File: src/rtl/conv_pkg.sv
// conv_pkg: shared types and constants for the 3x3 convolution front end.
//   conv_state_e  : frame sequencer states (IDLE, FILL, CONV, DONE)
//   KERNEL_TAPS / KERNEL_DIM : kernel geometry (9 taps, 3x3)
//   DEF_PIX_W / DEF_WGT_W / DEF_OUT_W : default datapath widths
//   ring_add()    : modulo-3 add used to walk the 3-row line-buffer ring
package conv_pkg;

    typedef enum logic [1:0] {
        IDLE = 2'd0,
        FILL = 2'd1,
        CONV = 2'd2,
        DONE = 2'd3
    } conv_state_e;

    localparam int KERNEL_TAPS = 9;
    localparam int KERNEL_DIM  = 3;

    localparam int DEF_PIX_W = 8;
    localparam int DEF_WGT_W = 8;
    localparam int DEF_OUT_W = 16;

    // (base + off) mod 3, for base in 0..2 and off in 0..2
    function automatic logic [1:0] ring_add(input logic [1:0] base, input int unsigned off);
        int unsigned s;
        s = 32'(base) + off;
        if (s >= 32'd3) begin
            s = s - 32'd3;
        end
        return 2'(s);
    endfunction

endpackage

File: src/rtl/conv_line_buf.sv
// conv_line_buf: 3-row ring of IMG_W x PIX_W registers.
//   clk, rst_n : clock, asynchronous active-low reset (ring pointer only)
//   clear      : restart the ring at physical row 0 (frame start)
//   we, wcol, wdata : pixel write into the current write row at column wcol;
//                     writing the last column advances the write row
//   rcol       : column to read
//   rd_pix[0..2] : combinational top / middle / bottom pixels at rcol
// Once three rows are loaded the write row is always the oldest row, so the
// write pointer itself names the top row and the next two ring slots give
// middle and bottom.
module conv_line_buf
    import conv_pkg::*;
#(
    parameter int IMG_W = 8,
    parameter int PIX_W = DEF_PIX_W,
    parameter int COL_W = $clog2(IMG_W)
) (
    input  logic             clk,
    input  logic             rst_n,
    input  logic             clear,
    input  logic             we,
    input  logic [COL_W-1:0] wcol,
    input  logic [PIX_W-1:0] wdata,
    input  logic [COL_W-1:0] rcol,
    output logic [PIX_W-1:0] rd_pix [KERNEL_DIM]
);

    logic [PIX_W-1:0] mem_q [KERNEL_DIM][IMG_W];
    logic [1:0]       wr_row_q;

    always_ff @(posedge clk or negedge rst_n) begin
        if (!rst_n) begin
            wr_row_q <= 2'd0;
        end else if (clear) begin
            wr_row_q <= 2'd0;
        end else if (we && (wcol == COL_W'(IMG_W - 1))) begin
            wr_row_q <= ring_add(wr_row_q, 1);
        end
    end

    // Pixel storage needs no reset: every row is rewritten before it is read.
    always_ff @(posedge clk) begin
        if (we) begin
            mem_q[wr_row_q][wcol] <= wdata;
        end
    end

    for (genvar gi = 0; gi < KERNEL_DIM; gi++) begin : g_rd
        assign rd_pix[gi] = mem_q[ring_add(wr_row_q, gi)][rcol];
    end

endmodule

File: src/rtl/conv_window_mult.sv
// conv_window_mult: line-buffers a row-major pixel stream and, for every 3x3
// window, emits three beats (addr 0,1,2) of per-row products window*kernel.
//   clk, rst_n         : clock, asynchronous active-low reset
//   start              : begin a frame (IDLE only)
//   w_we, w_idx, w_data: kernel weight write, idx=row*3+col (IDLE only)
//   pix_valid/pix_data/pix_ready : pixel stream handshake
//   din1..din3         : top/middle/bottom row products (registered)
//   addr, enable       : window column; enable marks the addr==2 beat
//   end_sign           : addr==2 beat of the frame's last window
//   busy               : sequencer not in IDLE
// Optional macro CONV_PERF_CNT_EN adds perf_win (enable beats since start)
// and perf_stall (FILL cycles without pix_valid), both saturating.
module conv_window_mult
    import conv_pkg::*;
#(
    parameter int IMG_W = 8,
    parameter int IMG_H = 8,
    parameter int PIX_W = DEF_PIX_W,
    parameter int WGT_W = DEF_WGT_W,
    parameter int OUT_W = DEF_OUT_W
) (
    input  logic                    clk,
    input  logic                    rst_n,
    input  logic                    start,
    input  logic                    w_we,
    input  logic [3:0]              w_idx,
    input  logic signed [WGT_W-1:0] w_data,
    input  logic                    pix_valid,
    input  logic [PIX_W-1:0]        pix_data,
    output logic                    pix_ready,
    output logic [OUT_W-1:0]        din1,
    output logic [OUT_W-1:0]        din2,
    output logic [OUT_W-1:0]        din3,
    output logic [1:0]              addr,
    output logic                    enable,
    output logic                    end_sign,
    output logic                    busy
`ifdef CONV_PERF_CNT_EN
    ,
    output logic [15:0]             perf_win,
    output logic [15:0]             perf_stall
`endif
);

    localparam int COL_W  = $clog2(IMG_W);
    localparam int ROW_W  = $clog2(IMG_H);
    localparam int PROD_W = PIX_W + WGT_W + 1;

    conv_state_e state_q, state_d;
    logic [COL_W-1:0] col_q, col_d;   // write column in FILL
    logic [1:0]       rows_q, rows_d; // rows loaded, saturates at 3
    logic [COL_W-1:0] ox_q, ox_d;
    logic [ROW_W-1:0] oy_q, oy_d;
    logic [1:0]       b_q, b_d;

    logic issue, buf_clear, buf_we;
    logic win_last, frame_last;

    logic signed [WGT_W-1:0] w_q [KERNEL_TAPS];
    logic [PIX_W-1:0]        rd_pix [KERNEL_DIM];
    logic [OUT_W-1:0]        prod_trunc [KERNEL_DIM];

    logic [OUT_W-1:0] din_q [KERNEL_DIM];
    logic [1:0]       addr_q;
    logic             enable_q, end_q;

    assign win_last   = (b_q == 2'd2) && (ox_q == COL_W'(IMG_W - 3));
    assign frame_last = win_last && (oy_q == ROW_W'(IMG_H - 3));

    always_comb begin
        state_d   = state_q;
        col_d     = col_q;
        rows_d    = rows_q;
        ox_d      = ox_q;
        oy_d      = oy_q;
        b_d       = b_q;
        pix_ready = 1'b0;
        issue     = 1'b0;
        buf_clear = 1'b0;
        buf_we    = 1'b0;
        case (state_q)
            IDLE: begin
                if (start) begin
                    state_d   = FILL;
                    col_d     = '0;
                    rows_d    = 2'd0;
                    ox_d      = '0;
                    oy_d      = '0;
                    b_d       = 2'd0;
                    buf_clear = 1'b1;
                end
            end
            FILL: begin
                pix_ready = 1'b1;
                if (pix_valid) begin
                    buf_we = 1'b1;
                    if (col_q == COL_W'(IMG_W - 1)) begin
                        col_d = '0;
                        // First visit needs three rows; afterwards one row refills the ring.
                        if (rows_q < 2'd2) begin
                            rows_d = rows_q + 2'd1;
                        end else begin
                            rows_d  = 2'd3;
                            state_d = CONV;
                        end
                    end else begin
                        col_d = col_q + COL_W'(1);
                    end
                end
            end
            CONV: begin
                issue = 1'b1;
                if (b_q == 2'd2) begin
                    b_d = 2'd0;
                    if (win_last) begin
                        ox_d = '0;
                        if (frame_last) begin
                            state_d = DONE;
                        end else begin
                            oy_d    = oy_q + ROW_W'(1);
                            state_d = FILL;
                        end
                    end else begin
                        ox_d = ox_q + COL_W'(1);
                    end
                end else begin
                    b_d = b_q + 2'd1;
                end
            end
            DONE: begin
                state_d = IDLE;
            end
            default: begin
                state_d = IDLE;
            end
        endcase
    end

    always_ff @(posedge clk or negedge rst_n) begin
        if (!rst_n) begin
            state_q <= IDLE;
            col_q   <= '0;
            rows_q  <= 2'd0;
            ox_q    <= '0;
            oy_q    <= '0;
            b_q     <= 2'd0;
        end else begin
            state_q <= state_d;
            col_q   <= col_d;
            rows_q  <= rows_d;
            ox_q    <= ox_d;
            oy_q    <= oy_d;
            b_q     <= b_d;
        end
    end

    always_ff @(posedge clk or negedge rst_n) begin
        if (!rst_n) begin
            for (int i = 0; i < KERNEL_TAPS; i++) begin
                w_q[i] <= '0;
            end
        end else if ((state_q == IDLE) && w_we && (w_idx < 4'(KERNEL_TAPS))) begin
            w_q[w_idx] <= w_data;
        end
    end

    conv_line_buf #(
        .IMG_W (IMG_W),
        .PIX_W (PIX_W),
        .COL_W (COL_W)
    ) u_line_buf (
        .clk    (clk),
        .rst_n  (rst_n),
        .clear  (buf_clear),
        .we     (buf_we),
        .wcol   (col_q),
        .wdata  (pix_data),
        .rcol   (ox_q + COL_W'(b_q)),
        .rd_pix (rd_pix)
    );

    // Pixels are unsigned: a zero MSB makes them non-negative signed operands,
    // so the product is exact in PROD_W bits before truncation to OUT_W.
    for (genvar gi = 0; gi < KERNEL_DIM; gi++) begin : g_row
        logic signed [WGT_W-1:0]  w_sel;
        logic signed [PROD_W-1:0] prod;
        assign w_sel          = w_q[KERNEL_DIM * gi + int'(b_q)];
        assign prod           = $signed({1'b0, rd_pix[gi]}) * w_sel;
        assign prod_trunc[gi] = OUT_W'(prod);
    end

    // Non-issue cycles drive zeros so downstream slots never see stale data.
    always_ff @(posedge clk or negedge rst_n) begin
        if (!rst_n) begin
            for (int i = 0; i < KERNEL_DIM; i++) begin
                din_q[i] <= '0;
            end
            addr_q   <= 2'd0;
            enable_q <= 1'b0;
            end_q    <= 1'b0;
        end else begin
            for (int i = 0; i < KERNEL_DIM; i++) begin
                din_q[i] <= issue ? prod_trunc[i] : '0;
            end
            addr_q   <= issue ? b_q : 2'd0;
            enable_q <= issue && (b_q == 2'd2);
            end_q    <= issue && frame_last;
        end
    end

    assign din1     = din_q[0];
    assign din2     = din_q[1];
    assign din3     = din_q[2];
    assign addr     = addr_q;
    assign enable   = enable_q;
    assign end_sign = end_q;
    assign busy     = (state_q != IDLE);

`ifdef CONV_PERF_CNT_EN
    logic [15:0] perf_win_q, perf_stall_q;

    // Counted at issue so the total is visible on the same edge as enable.
    always_ff @(posedge clk or negedge rst_n) begin
        if (!rst_n) begin
            perf_win_q   <= '0;
            perf_stall_q <= '0;
        end else if ((state_q == IDLE) && start) begin
            perf_win_q   <= '0;
            perf_stall_q <= '0;
        end else begin
            if (issue && (b_q == 2'd2) && (perf_win_q != 16'hFFFF)) begin
                perf_win_q <= perf_win_q + 16'd1;
            end
            if ((state_q == FILL) && !pix_valid && (perf_stall_q != 16'hFFFF)) begin
                perf_stall_q <= perf_stall_q + 16'd1;
            end
        end
    end

    assign perf_win   = perf_win_q;
    assign perf_stall = perf_stall_q;
`endif

endmodule

File: config.mk
export PLATFORM = ihp-sg13g2
export DESIGN_NAME = conv_window_mult
export DESIGN_NICKNAME = d
export VERILOG_FILES = /design/src/rtl/conv_pkg.sv /design/src/rtl/conv_line_buf.sv /design/src/rtl/conv_window_mult.sv
export SDC_FILE = /design/constraint.sdc
export NUM_CORES = 1
export LEC_CHECK = 0
export BUFFER_PORTS_ARGS = -buffer_cell sg13g2_buf_2
export CAP_MARGIN = 20
export CORE_MARGIN = 20
export CORE_UTILIZATION = 53
export CTS_BUF_LIST = sg13g2_buf_4
export DETAILED_ROUTE_END_ITERATION = 12
export PLACE_DENSITY_LB_ADDON = 0.08
export SLEW_MARGIN = 10
export SYNTH_ARGS = -nofsm -noshare
export SYNTH_HDL_FRONTEND = slang
export SYNTH_SLANG_ARGS = --single-unit
File: constraint.sdc
create_clock -name clk -period 8.8 [get_ports clk]
set_input_delay 0.88 -clock clk [delete_from_list [all_inputs] [get_ports clk]]
set_output_delay 0.88 -clock clk [all_outputs]
set_load 0.02 [all_outputs]
Word level (Yosys, flattened, before mapping)

Memories as Yosys holds them, arrays and structs flattened.
Index checks and enable logic that the tools add are counted.
W data, S select, Z words.

Bits in writable memories: 192
Logic and storage cells: 158
Output and inout port bits: 54
Register bits: 141
Memories: 1
Input port bits: 25

Memory list:

| name             | depth | bits a word | rd ports | clocked after Yosys merged registers in | wr ports | RTL line            | RTL |
|---|---|---|---|---|---|---|---|
| u_line_buf.mem_q | 3     | 64          | 3        | 0                                       | 1        | conv_line_buf.sv:28 | `logic [PIX_W-1:0] mem_q [KERNEL_DIM][IMG_W];` |

$add $sub $neg: 13
Multipliers: 3
Eq/ne operators: 14
Bitwise operators: 6
Magnitude comparators: 13
Mux-type cells: 66
Reductions and logical operators: 20

Operators with widths:

| cell                  | count |
|---|---|
| $mux W8               | 14 |
| $bmux W8 S4           | 3 |
| $ge A32 B5 Y1 const B | 3 |
| $bmux W8 S3           | 3 |
| $bwmux W72            | 1 |
| $mux W64              | 1 |
| $mul A9 B8 Y16        | 3 |
| $mux W16              | 3 |
| $mux W2               | 18 |
| $demux W8 S4          | 1 |
| $not A2 Y32           | 1 |
| $not A3 Y32           | 1 |
| $not A4 Y32           | 1 |
| $demux W8 S3          | 1 |
| $mux W3               | 8 |
| $pmux W3 S2           | 3 |
| $ne A2 B2 Y1 const B  | 7 |
| $add A3 B1 Y3 const B | 3 |
| $eq A3 B3 Y1 const B  | 3 |
| $logic_and A1 B1 Y1   | 9 |
| $ge A4 B4 Y1 const B  | 2 |
| $not A3 Y4            | 2 |
| $pmux W2 S2           | 2 |
| $pmux W2 S4           | 1 |
| other kinds (25)      | 41 |

Logic depth before layout (Yosys ltp)

Gate-level depths: netlist of the first run.
An unclocked memory read counts as a cell.

Depth after elaboration: 9
Mapped depth: 31
Gate-level depth less buffers: 21

Hierarchy

A second synthesis of the first run with hierarchy kept.

Cells, all modules: 2828
Area, all modules: 45468.2 um^2

Modules (own cells, without submodules):

| module           | cells each | instances | area an instance (um^2) | seq. area each (um^2) |
|---|---|---|---|---|
| conv_window_mult | 2111       | 1         | 27496.7                 | 6809.4 |
| conv_line_buf    | 717        | 1         | 17971.6                 | 9503.8 |

Worst setup path after synthesis of the first run

OpenSTA, ideal clock, no wires.

Path kind: register to register
From: reg ox_q[1]
To: reg din_q, in the netlist din2[13]
Path slack: 5.209 ns
Cell stages (with the launch flop): 29
Data arrival time: 3.467 ns
Clock period less this slack: 3.591 ns
Path buffers: 7
Required time: 8.676 ns
Library setup time: 0.124 ns
Cell sequence: dfrbpq_1 buf_8 nand3_1 a21o_1 xnor2_1 buf_4 buf_8 mux2_1 nor4_1 buf_2 nand4_1 nand2b_1 xor2_1 a21o_1 nand3_1 xor2_1 a221oi_1 o21ai_1 buf_2 a21o_1 buf_2 and3_2 or4_1 a221oi_1 buf_2 mux2_1 nand2b_1 xnor2_1 nor2_1

Longest elaborated chain between the ends: 7

Ends and longest elaborated chain:

| what                                        | RTL line                | RTL |
|---|---|---|
| start, declared                             | conv_window_mult.sv:52  | `logic [COL_W-1:0] ox_q, ox_d;` |
| start signal, assigned                      | conv_window_mult.sv:144 | `ox_q <= '0;` |
| start signal, assigned                      | conv_window_mult.sv:151 | `ox_q <= ox_d;` |
| $add A3 B2 Y3                               | conv_window_mult.sv:178 | `.rcol (ox_q + COL_W'(b_q)),` |
| $not A3 Y4 (implied by the code)            | conv_line_buf.sv:49     | `assign rd_pix[gi] = mem_q[ring_add(wr_row_q, gi)][rcol];` |
| $bmux W8 S3                                 | conv_line_buf.sv:49     |  |
| $mux W8 (implied by the code) (2 in series) | conv_line_buf.sv:49     |  |
| $mul A9 B8 Y16                              | conv_window_mult.sv:188 | `assign prod = $signed({1'b0, rd_pix[gi]}) * w_sel;` |
| $mux W16                                    | conv_window_mult.sv:203 | `din_q[i] <= issue ? prod_trunc[i] : '0;` |
| end signal, assigned by index               | conv_window_mult.sv:203 |  |
| end, declared                               | conv_window_mult.sv:63  | `logic [OUT_W-1:0] din_q [KERNEL_DIM];` |

Every way passes these cells. The select of a mux whose other input is x is not followed.
A chain may end at the register's enable or synchronous reset.

Final worst setup path of the first run

From: reg ox_q[0]
To: reg din_q, in the netlist din3[14]

Same word-level chain as after synthesis.

==> results of run 1 <==
## final timing paths
check                                         to                  start  cells past startpoint
setup / recovery              din3[14]$_DFF_PN0_    ox_q[0]$_DFFE_PN0P_                     24
hold / removal             rows_q[0]$_DFFE_PN0P_  rows_q[0]$_DFFE_PN0P_                      2
setup reg to reg              din3[14]$_DFF_PN0_    ox_q[0]$_DFFE_PN0P_                     24
hold reg to reg            rows_q[0]$_DFFE_PN0P_  rows_q[0]$_DFFE_PN0P_                      2
max in group asynchronous     din1[10]$_DFF_PN0_                  rst_n                      5
min in group asynchronous      din3[7]$_DFF_PN0_                  rst_n                      2
## kinds of logic (layout without fill, tap and decap cells)
| logic type | Yosys count | count (layout) | synth area share |
|---|---|---|---|
| muxes | 640 | 640 | 0.265 |
| DFF | 333 | 333 | 0.324 |
| and+or+nand+nor | 917 | 917 | 0.152 |
| xor gates and xnor gates | 267 | 267 | 0.0769 |
| other | 1 | 192 | 0.000144 |
| AOI/OAI and AO/OA | 507 | 507 | 0.103 |
| buffers and inverters | 443 | 524 | 0.0796 |
## registers in the layout, summed over array words and instances, names as in the netlist, 3 cells and up
signal / count
oy_q: 3
din3: 16
ox_q: 3
w_q: 72
din1: 16
col_q: 3
din2: 16
u_line_buf.mem_q: 192
## metrics by stage
stage                     setup WS (ps)  hold WS [ps]   util  power, mW
after floorplan                    5210           278      -       5.30
after global placement             3500           295  0.545       5.76
after detailed placement           3280           297  0.545       5.84
after CTS                          3270           310  0.559       6.59
after global routing               2720           331  0.559       6.98
final                              3330           306  0.559       6.62
## cell usage after synthesis, types with 48 or more instances
| master | number | area, sq um |
|---|---|---|
| nor3_1 | 59 | 535 |
| nand2_1 | 274 | 1990 |
| mux4_1 | 88 | 3350 |
| xnor2_1 | 198 | 2870 |
| buf_1 | 210 | 1520 |
| nand3_1 | 94 | 853 |
| nor2_1 | 239 | 1730 |
| inv_1 | 96 | 523 |
| and2_1 | 60 | 544 |
| mux2_1 | 552 | 10000 |
| o21ai_1 | 204 | 1850 |
| dfrbpq_1 | 333 | 16300 |
| xor2_1 | 69 | 1000 |
| buf_2 | 68 | 617 |
| a21o_1 | 50 | 635 |
| a21oi_1 | 149 | 1350 |
| a221oi_1 | 48 | 697 |
## layout make-up
class | count | share of cell area
Sequential cell | 333 | 0.313
Multi-Input combinational cell | 2331 | 0.577
Timing Repair Buffer | 318 | 0.0470
Clock inverter | 28 | 0.00345
Tie cell | 192 | 0.0267
Inverter | 97 | 0.0102
Clock buffer | 81 | 0.0226
## worst min-delay path: stages, from the launching register on
cell	delay (ps)
dfrbpq_1	170
inv_1	40
a221oi_1	60
## metal layers
layer   up-vias  share of wire  global-route usage
Metal5        -         0.0017            0.000196
Metal4       17          0.044             0.00364
Metal3      709           0.44               0.181
Metal2    10609           0.51               0.274
Metal1    11463              -                   -
## power by group
part | total [mW] | internal (mW) | switching [mW]
sequential | 2.79 | 2.59 | 0.194
clock | 0.760 | 0.351 | 0.407
combinational | 3.07 | 1.41 | 1.66
==> flow_metrics.env, run 1 <==
export IMPL_outcome="finished with violations"
export IMPL_violations="fanout limit"
export IMPL_boundaryPins=79
export IMPL_holdBufCountCts=0
export IMPL_postCtsSetupRepairBufs=0
export IMPL_slowest_delay_ps=600
export IMPL_cts_resized=0
export IMPL_regArea_sq_mm=0.0163
export IMPL_period_needed_ps=5470
export IMPL_slew_headroom=0.301
export IMPL_final_cell_mix="mux2_1, dfrbpq_1, nand2_1"
export IMPL_drive_gt1_frac=0.0577
export IMPL_final_area_sq_mm=0.0521
export IMPL_grt_pass1_wl_mm=161
export IMPL_final_nets=3377
export IMPL_ys_warn_count=1
export IMPL_fin_cells=3380
export IMPL_ant_nets=0
export IMPL_drv_fanout=1
export IMPL_ys_seq_elements=333
export IMPL_grt_usage=0.112
export IMPL_worst_setup_path_type="register to register"
export IMPL_crit_arrival_ps=5840
export IMPL_areaGrowthSynthToFinish_pct=3.39
export IMPL_ys_types=39
export IMPL_core_area_sq_mm=0.0932
export IMPL_grt_antenna_before_repair=1
export IMPL_fp_dieH_um=348
export IMPL_cts_buffers=79
export IMPL_wl_per_cell_um=31.6
export IMPL_grt_pass1_vias=22537
export IMPL_layout_commonest_cell="mux2_1"
export IMPL_fin_setup_tns_ps=0
export IMPL_fin_worst_skew_ps=23.9
export IMPL_syn_cell_area_sq_mm=0.0504
export IMPL_gr_total_overflow=0
export IMPL_critPathTopFamily="compound AO/OA/AOI/OAI gates"
export IMPL_die_w_um=348
export IMPL_crit_chain="xor2_1 -> buf_1 -> buf_1 -> buf_1 -> buf_1 -> mux4_1 -> inv_1 -> a221oi_1 -> nand3_1 -> xnor2_1 -> xnor2_1 -> xnor2_1 -> a21oi_2 -> o21ai_1 -> nand4_1 -> a21o_1 -> o21ai_1 -> a21oi_2 -> nor4_2 -> a21oi_2 -> a221oi_1 -> a221oi_1 -> or3_1 -> a21oi_2"
export IMPL_ys_flop_type="dfrbpq_1"
export IMPL_via_count=22798
export IMPL_rsz0062_at_grt="false"
export IMPL_clockRootBuffer="buf_4"
export IMPL_clock_sinks=333
export IMPL_cts_tree="built"
export IMPL_metal3_length_mm=47.4
export IMPL_n_tap_cell=0
export IMPL_die_area_sq_mm=0.121
export IMPL_fill_cells=5055
export IMPL_wl_metal4_mm=4.70
export IMPL_vdd_drop_max_mv=3.74
export IMPL_clk_latency_ps=510
export IMPL_leakagePower_nw=2810
export IMPL_cp_buffers_inverters=5
export IMPL_maxSlewViolCount=0
export IMPL_hp_class="register to register"
export IMPL_power_density_mw_per_mm2=127
export IMPL_fp_row_count=80
export IMPL_drt_metal2_wl_mm=54.5
export IMPL_cts_reportedPaths_clkPinSlew_ps=50
export IMPL_finalSetupViolations=0
export IMPL_maxCapViolCount=0
export IMPL_clockBufferDepth=3
export IMPL_route_detailed_drc=0
export IMPL_start_util=0.541
export IMPL_finalHoldViolations=0
export IMPL_yosysSeqAreaShare=0.324
export IMPL_dp_hpwl_mm=84.2
export IMPL_required_ps=9180
export IMPL_wl_mm=107
export IMPL_cp_start_kind="register"
export IMPL_syn_inst=3108
export IMPL_period_share=0.621
export IMPL_rrSetupSlack_ps=3330
export IMPL_multi_input_area_sq_mm=0.0301
export IMPL_num_antenna_cells=0
export IMPL_io_buffers=78
export IMPL_vias_per_cell=6.74
export IMPL_htree_num_levels=4
export IMPL_grt_max_degree=17
export IMPL_syn_avg_cell_area_sq_um=16.2
export IMPL_tightest_slew_ps=1750
export IMPL_first_pass_iters=5
export IMPL_crit_path_end_kind="register"
export IMPL_place_area_sq_mm=0.0508
export IMPL_cp_max_fo=8
export IMPL_cp_slowest_cell="a221oi_1"
export IMPL_gp_congestion=0.506
export IMPL_drt_first_iter_violations=1545
export IMPL_max_freq_ghz=0.183
export IMPL_dp_cells=3271
No activity file was read; power rests on OpenSTA's default activity.
==> run 2, diff against run 1 <==
==> constraint.sdc (replaced) <==
create_clock -name clk -period 4.9 [get_ports clk]
set_input_delay 0.49 -clock clk [delete_from_list [all_inputs] [get_ports clk]]
set_output_delay 0.49 -clock clk [all_outputs]
set_load 0.02 [all_outputs]
==> run 2 against run 1 <==
Compared with the run above:
- the run still ends with fanout limit unresolved
- critical path type unchanged
- global-route usage rose by 0.30 points
- via count rose by 1.4%
- wire length rose by 2.9%
- total power rose by 82%
- count of clock-buffer cells in the layout did not move
- non-clock buffer count rose by 60
- final area rose by 1.3%
- worst setup slack got worse by 3100 ps
- worst hold slack got worse by 140 ps
- clock power rose by 80%
==> flow_metrics.env, run 2 (synthesis gave the netlist of run 1 again) <==
export IMPL_via_count=23111
export IMPL_period_needed_ps=4660
export IMPL_gr_total_overflow=0
export IMPL_clockRootBuffer="buf_4"
export IMPL_final_nets=3438
export IMPL_cts_tree="built"
export IMPL_fp_row_count=80
export IMPL_io_buffers=78
export IMPL_slew_headroom=0.475
export IMPL_maxSlewViolCount=0
export IMPL_n_tap_cell=0
export IMPL_grt_pass1_wl_mm=165
export IMPL_wl_mm=110
export IMPL_htree_num_levels=4
export IMPL_first_pass_iters=5
export IMPL_largest_registers="u_line_buf.mem_q (192), w_q (72)"
export IMPL_worst_setup_path_type="register to register"
export IMPL_cp_start_kind="register"
export IMPL_fin_cells=3444
export IMPL_fin_worst_skew_ps=29.8
export IMPL_drv_fanout=1
export IMPL_drt_first_iter_violations=1269
export IMPL_rrSetupSlack_ps=240
export IMPL_finalHoldViolations=0
export IMPL_cp_max_fo=8
export IMPL_grt_usage=0.115
export IMPL_clock_sinks=333
export IMPL_violations="fanout limit"
export IMPL_hold_ws_ps=168
export IMPL_tightest_slew_ps=1320
export IMPL_boundaryPins=79
export IMPL_crit_arrival_ps=5050
export IMPL_max_freq_ghz=0.215
export IMPL_dp_hpwl_mm=86.7
export IMPL_reg2reg_from="u_line_buf.wr_row_q[1]$_DFFE_PN0P_"
export IMPL_holdBufCountCts=0
export IMPL_rr_endpoint="din3[14]$_DFF_PN0_"
export IMPL_gp_congestion=0.514
export IMPL_num_antenna_cells=0
export IMPL_cp_startpoint="u_line_buf.wr_row_q[1]$_DFFE_PN0P_"
export IMPL_metal3_length_mm=49.6
export IMPL_cts_buffers=80
export IMPL_start_util=0.541
export IMPL_dp_cells=3301
export IMPL_layout_commonest_cell="mux2_1"
export IMPL_wl_per_cell_um=31.9
export IMPL_final_cell_mix="mux2_1, dfrbpq_1, nand2_1"
export IMPL_grt_antenna_before_repair=1
export IMPL_die_area_sq_mm=0.121
export IMPL_clockBufferDepth=3
export IMPL_wl_metal4_mm=4.65
export IMPL_outcome="finished with violations"
export IMPL_reg2reg_depth=22
export IMPL_drt_metal2_wl_mm=55.4
export IMPL_hp_class="input pin to async pin"
export IMPL_required_ps=5290
export IMPL_grt_pass1_vias=23053
export IMPL_utilization=0.567
export IMPL_finalSetupViolations=0
export IMPL_core_area_sq_mm=0.0932
export IMPL_fp_dieH_um=348
export IMPL_route_detailed_drc=0
export IMPL_ant_nets=0
export IMPL_vias_per_cell=6.71
export IMPL_drive_gt1_frac=0.0720
export IMPL_clk_latency_ps=510
export IMPL_leakagePower_nw=2760
export IMPL_rsz0062_at_grt="true"
export IMPL_maxCapViolCount=0
export IMPL_largest_reg_flops=192
export IMPL_vdd_drop_max_mv=7.79
export IMPL_grt_max_degree=17
export IMPL_crit_path_end_kind="register"
export IMPL_power_density_mw_per_mm2=228
export IMPL_areaGrowthSynthToFinish_pct=4.73
export IMPL_die_w_um=348
export IMPL_period_share=0.950
export IMPL_max_flop_register="u_line_buf.mem_q"
export IMPL_cts_reportedPaths_clkPinSlew_ps=50
-- run 2: area by class of cell --
cell class / count / area, sq um
multi-input combinational: 2331 / 30100
inverter: 97 / 530
sequential: 333 / 16300
fill: 5097 / 40400
clock buffer: 81 / 1180
clock inverter: 32 / 209
tie: 192 / 1390
timing repair buffer: 378 / 3100
-- run 2: how the worst max path moves through the flow --
stage                         endpoint  slack [ps]  cells past startpoint
global route        din3[14]$_DFF_PN0_         -40                     23
finish              din3[14]$_DFF_PN0_         240                     22
floorplan           din2[13]$_DFF_PN0_        1310                     28
CTS                 din3[14]$_DFF_PN0_         110                     23
detailed placement  din3[14]$_DFF_PN0_         120                     24
global placement    din3[14]$_DFF_PN0_         150                     24
-- run 2: per-layer routing --
layer	track usage	up-vias	part of all wire
Metal1	-	11582	-
Metal4	0.00392	19	0.042
Metal3	0.188	666	0.45
Metal2	0.278	10844	0.50
Metal5	0	-	0.0011
-- run 2: worst max-delay path, stage by stage (launching register included) --
cell and delay (ps):
dfrbpq_1 290, buf_8 140, buf_1 190, buf_1 240
mux2_1 240, mux4_1 210, a221oi_1 540, and2_1 330
mux2_1 150, a21oi_1 80, xnor2_1 200, a21oi_2 150
o21ai_1 170, nand4_1 220, a21o_1 190, o21ai_1 130
a21oi_2 110, nor4_2 260, a21oi_2 150, a221oi_1 190
a221oi_1 90, or3_1 180, a21oi_2 70
-- run 2: power breakdown --
part | switching (mW) | internal, mW
combinational | 3.06 | 2.58
sequential | 0.362 | 4.65
clock | 0.731 | 0.634
-- run 2: stage by stage --
| step | total power, mW | area [sq um] | TNS (ps) | setup slack [ps] |
|---|---|---|---|---|
| finish | 12.0 | 52800 | 0 | 244 |
| global route | 12.7 | 52800 | -40.9 | -40.9 |
| detailed placement | 10.6 | 51100 | 0 | 117 |
| global placement | 10.4 | 51100 | 0 | 149 |
| floorplan | 9.52 | 51800 | 0 | 1310 |
| CTS | 11.9 | 52500 | 0 | 111 |
-- run 2: repair_timing --
action / in CTS / in global routing
setup buffers: 0 / 30
resized for setup: 0 / 3
setup endpoints to repair: 0 / 8
==> run 3, diff against run 2 <==
--- a/config.mk
+++ b/config.mk
@@ -12,6 +12,7 @@
 export CTS_BUF_LIST = sg13g2_buf_4
 export DETAILED_ROUTE_END_ITERATION = 12
 export PLACE_DENSITY_LB_ADDON = 0.08
+export SETUP_SLACK_MARGIN = 0.5
 export SLEW_MARGIN = 10
 export SYNTH_ARGS = -nofsm -noshare
 export SYNTH_HDL_FRONTEND = slang
==> run 3 against run 2 <==
Compared with the run above:
- the flow still finishes with violations (fanout limit)
- clock skew up 5.7 ps
- register-to-register slack improved by 480 ps
- combinational power grew 4.3%
- critical endpoint is now din2[14]$_DFF_PN0_
- worst hold slack improved by 9.2 ps
- via count rose by 2.2%
- core utilization is 1.2 points higher
- highest routed layer unchanged
- sequential power about the same
- global-route usage about the same
- fmax up 11%
- sequential share of layout area fell by 0.61 points
==> flow_metrics.env, run 3 (synthesis gave the netlist of run 1 again) <==
export IMPL_outcome="finished with violations"
export IMPL_violations="fanout limit"
export IMPL_clockRootBuffer="buf_4"
export IMPL_rr_endpoint="din2[14]$_DFF_PN0_"
export IMPL_worst_setup_path_type="register to register"
export IMPL_cp_startpoint="ox_q[1]$_DFFE_PN0P_"
export IMPL_dp_hpwl_mm=86.7
export IMPL_maxCapViolCount=0
export IMPL_grt_antenna_before_repair=0
export IMPL_clockBufferDepth=3
export IMPL_finalHoldViolations=0
export IMPL_required_ps=5270
export IMPL_ant_nets=0
export IMPL_grt_pass1_vias=23158
export IMPL_p_switching_mw=4.21
export IMPL_wl_mm=111
export IMPL_grt_usage=0.116
export IMPL_dp_cells=3301
export IMPL_clkPwrFrac=0.112
export IMPL_drive_gt1_frac=0.0927
export IMPL_reg2reg_depth=23
export IMPL_boundaryPins=79
export IMPL_num_antenna_cells=0
export IMPL_max_flop_register="u_line_buf.mem_q"
export IMPL_wl_metal4_mm=5.22
export IMPL_swShare=0.343
export IMPL_hp_class="input pin to async pin"
export IMPL_final_cell_mix="mux2_1, dfrbpq_1, buf_1"
export IMPL_power_density_mw_per_mm2=228
export IMPL_gr_total_overflow=0
export IMPL_n_tap_cell=0
export IMPL_critPathCapture="din2[14]$_DFF_PN0_"
export IMPL_internal_power_mw=8.05
export IMPL_p_comb_frac=0.479
export IMPL_maxSlewViolCount=0
export IMPL_io_buffers=78
export IMPL_clk_latency_ps=510
export IMPL_rrSetupSlack_ps=720
export IMPL_largest_registers="u_line_buf.mem_q (192), w_q (72)"
export IMPL_clock_sinks=333
export IMPL_cts_tree="built"
export IMPL_start_util=0.541
export IMPL_drv_fanout=1
export IMPL_slew_headroom=0.414
export IMPL_cts_buffers=80
export IMPL_period_share=0.853
export IMPL_final_nets=3533
export IMPL_first_pass_iters=6
export IMPL_crit_path_end_kind="register"
export IMPL_gp_congestion=0.514
export IMPL_rsz0062_at_grt="false"
export IMPL_wl_per_cell_um=31.4
export IMPL_die_area_sq_mm=0.121
export IMPL_reg2reg_from="ox_q[1]$_DFFE_PN0P_"
export IMPL_metal3_length_mm=49.6
export IMPL_grt_pass1_wl_mm=165
export IMPL_fp_row_count=80
export IMPL_route_detailed_drc=0
export IMPL_fin_cells=3539
export IMPL_vias_per_cell=6.68
export IMPL_cp_max_fo=8
export IMPL_largest_reg_flops=192
export IMPL_p_seq_frac=0.409
export IMPL_drt_metal2_wl_mm=56.1
export IMPL_max_freq_ghz=0.239
export IMPL_fin_setup_tns_ps=0
export IMPL_core_area_sq_mm=0.0932
export IMPL_htree_num_levels=4
export IMPL_vdd_drop_max_mv=5.80
export IMPL_fp_dieH_um=348
export IMPL_grt_max_degree=17
export IMPL_leakagePower_nw=2710
export IMPL_finalSetupViolations=0
export IMPL_fin_worst_skew_ps=35.5
export IMPL_areaGrowthSynthToFinish_pct=6.87
export IMPL_tightest_slew_ps=1470
export IMPL_cts_reportedPaths_clkPinSlew_ps=50
export IMPL_crit_arrival_ps=4550
export IMPL_cp_start_kind="register"
export IMPL_die_w_um=348
export IMPL_period_needed_ps=4180
export IMPL_via_count=23626
export IMPL_layout_commonest_cell="mux2_1"
export IMPL_drt_first_iter_violations=1557
## run 3: what timing repair did
item	in CTS	in global routing
hold buffers	0	0
setup buffers	33	92
resized for setup	5	75
pin swaps	17	66
setup endpoints to repair	9	14
## run 3: critical path, stage by stage (launching register included)
cell      delay [ps]
dfrbpq_1         270
xnor2_1          220
xnor2_1          160
buf_8            120
buf_2            190
mux4_1           310
nor2_1           140
nor3_1           110
o21ai_1          290
xor2_1           260
a21o_1           160
nand3_1          160
xor2_1           140
a221oi_1         200
o21ai_1          170
a21o_1           210
and3_2           130
or4_1            200
a221oi_1         160
buf_2            140
a21oi_1           70
a21oi_1          110
xor2_1           130
nor2_1            40
## run 3: final cells by class
| class | count | area, sq um |
|---|---|---|
| Clock inverter | 32 | 209 |
| Timing Repair Buffer | 473 | 4080 |
| Fill cell | 5061 | 39300 |
| Multi-Input combinational cell | 2331 | 30200 |
| Tie cell | 192 | 1390 |
| Clock buffer | 81 | 1180 |
| Inverter | 97 | 532 |
| Sequential cell | 333 | 16300 |
## run 3: stage by stage
stage	cell area, sq um	util	setup WS (ps)	hold slack (ps)	power, mW
final	53900	0.578	722	177	12.3
after global routing	53900	0.578	419	70.3	12.9
after CTS	52800	0.567	499	116	12.0
after detailed placement	51100	0.549	117	291	10.6
after global placement	51100	0.549	149	289	10.4
after floorplan	51800	-	1310	278	9.52
## run 3: how the worst min path moves through the flow
| stage | startpoint | endpoint | depth (start not counted) |
|---|---|---|---|
| after floorplan | rows_q[0]$_DFFE_PN0P_ | rows_q[0]$_DFFE_PN0P_ | 2 |
| after global placement | ox_q[2]$_DFFE_PN0P_ | ox_q[2]$_DFFE_PN0P_ | 2 |
| after detailed placement | ox_q[2]$_DFFE_PN0P_ | ox_q[2]$_DFFE_PN0P_ | 2 |
| after CTS | rst_n | din3[9]$_DFF_PN0_ | 1 |
| after global routing | rst_n | din3[9]$_DFF_PN0_ | 1 |
| final | rst_n | din3[9]$_DFF_PN0_ | 1 |
## run 3: power by group through the flow
stage / registers [mW] / logic, mW / clock network, mW
6_report: 5.02 / 5.88 / 1.37
3_5_place_dp: 5.06 / 5.53 / 0
3_3_place_gp: 5.03 / 5.42 / 0
2_1_floorplan: 4.91 / 4.61 / 0
5_1_grt: 5.07 / 6.34 / 1.50
4_1_cts: 5.01 / 5.59 / 1.38
## run 3: per-layer routing
metal | part of all wire | GRT usage | up-vias
Metal5 | 0.0027 | 0 | -
Metal4 | 0.047 | 0.00357 | 31
Metal3 | 0.45 | 0.188 | 746
Metal2 | 0.50 | 0.280 | 11089
Metal1 | - | - | 11760
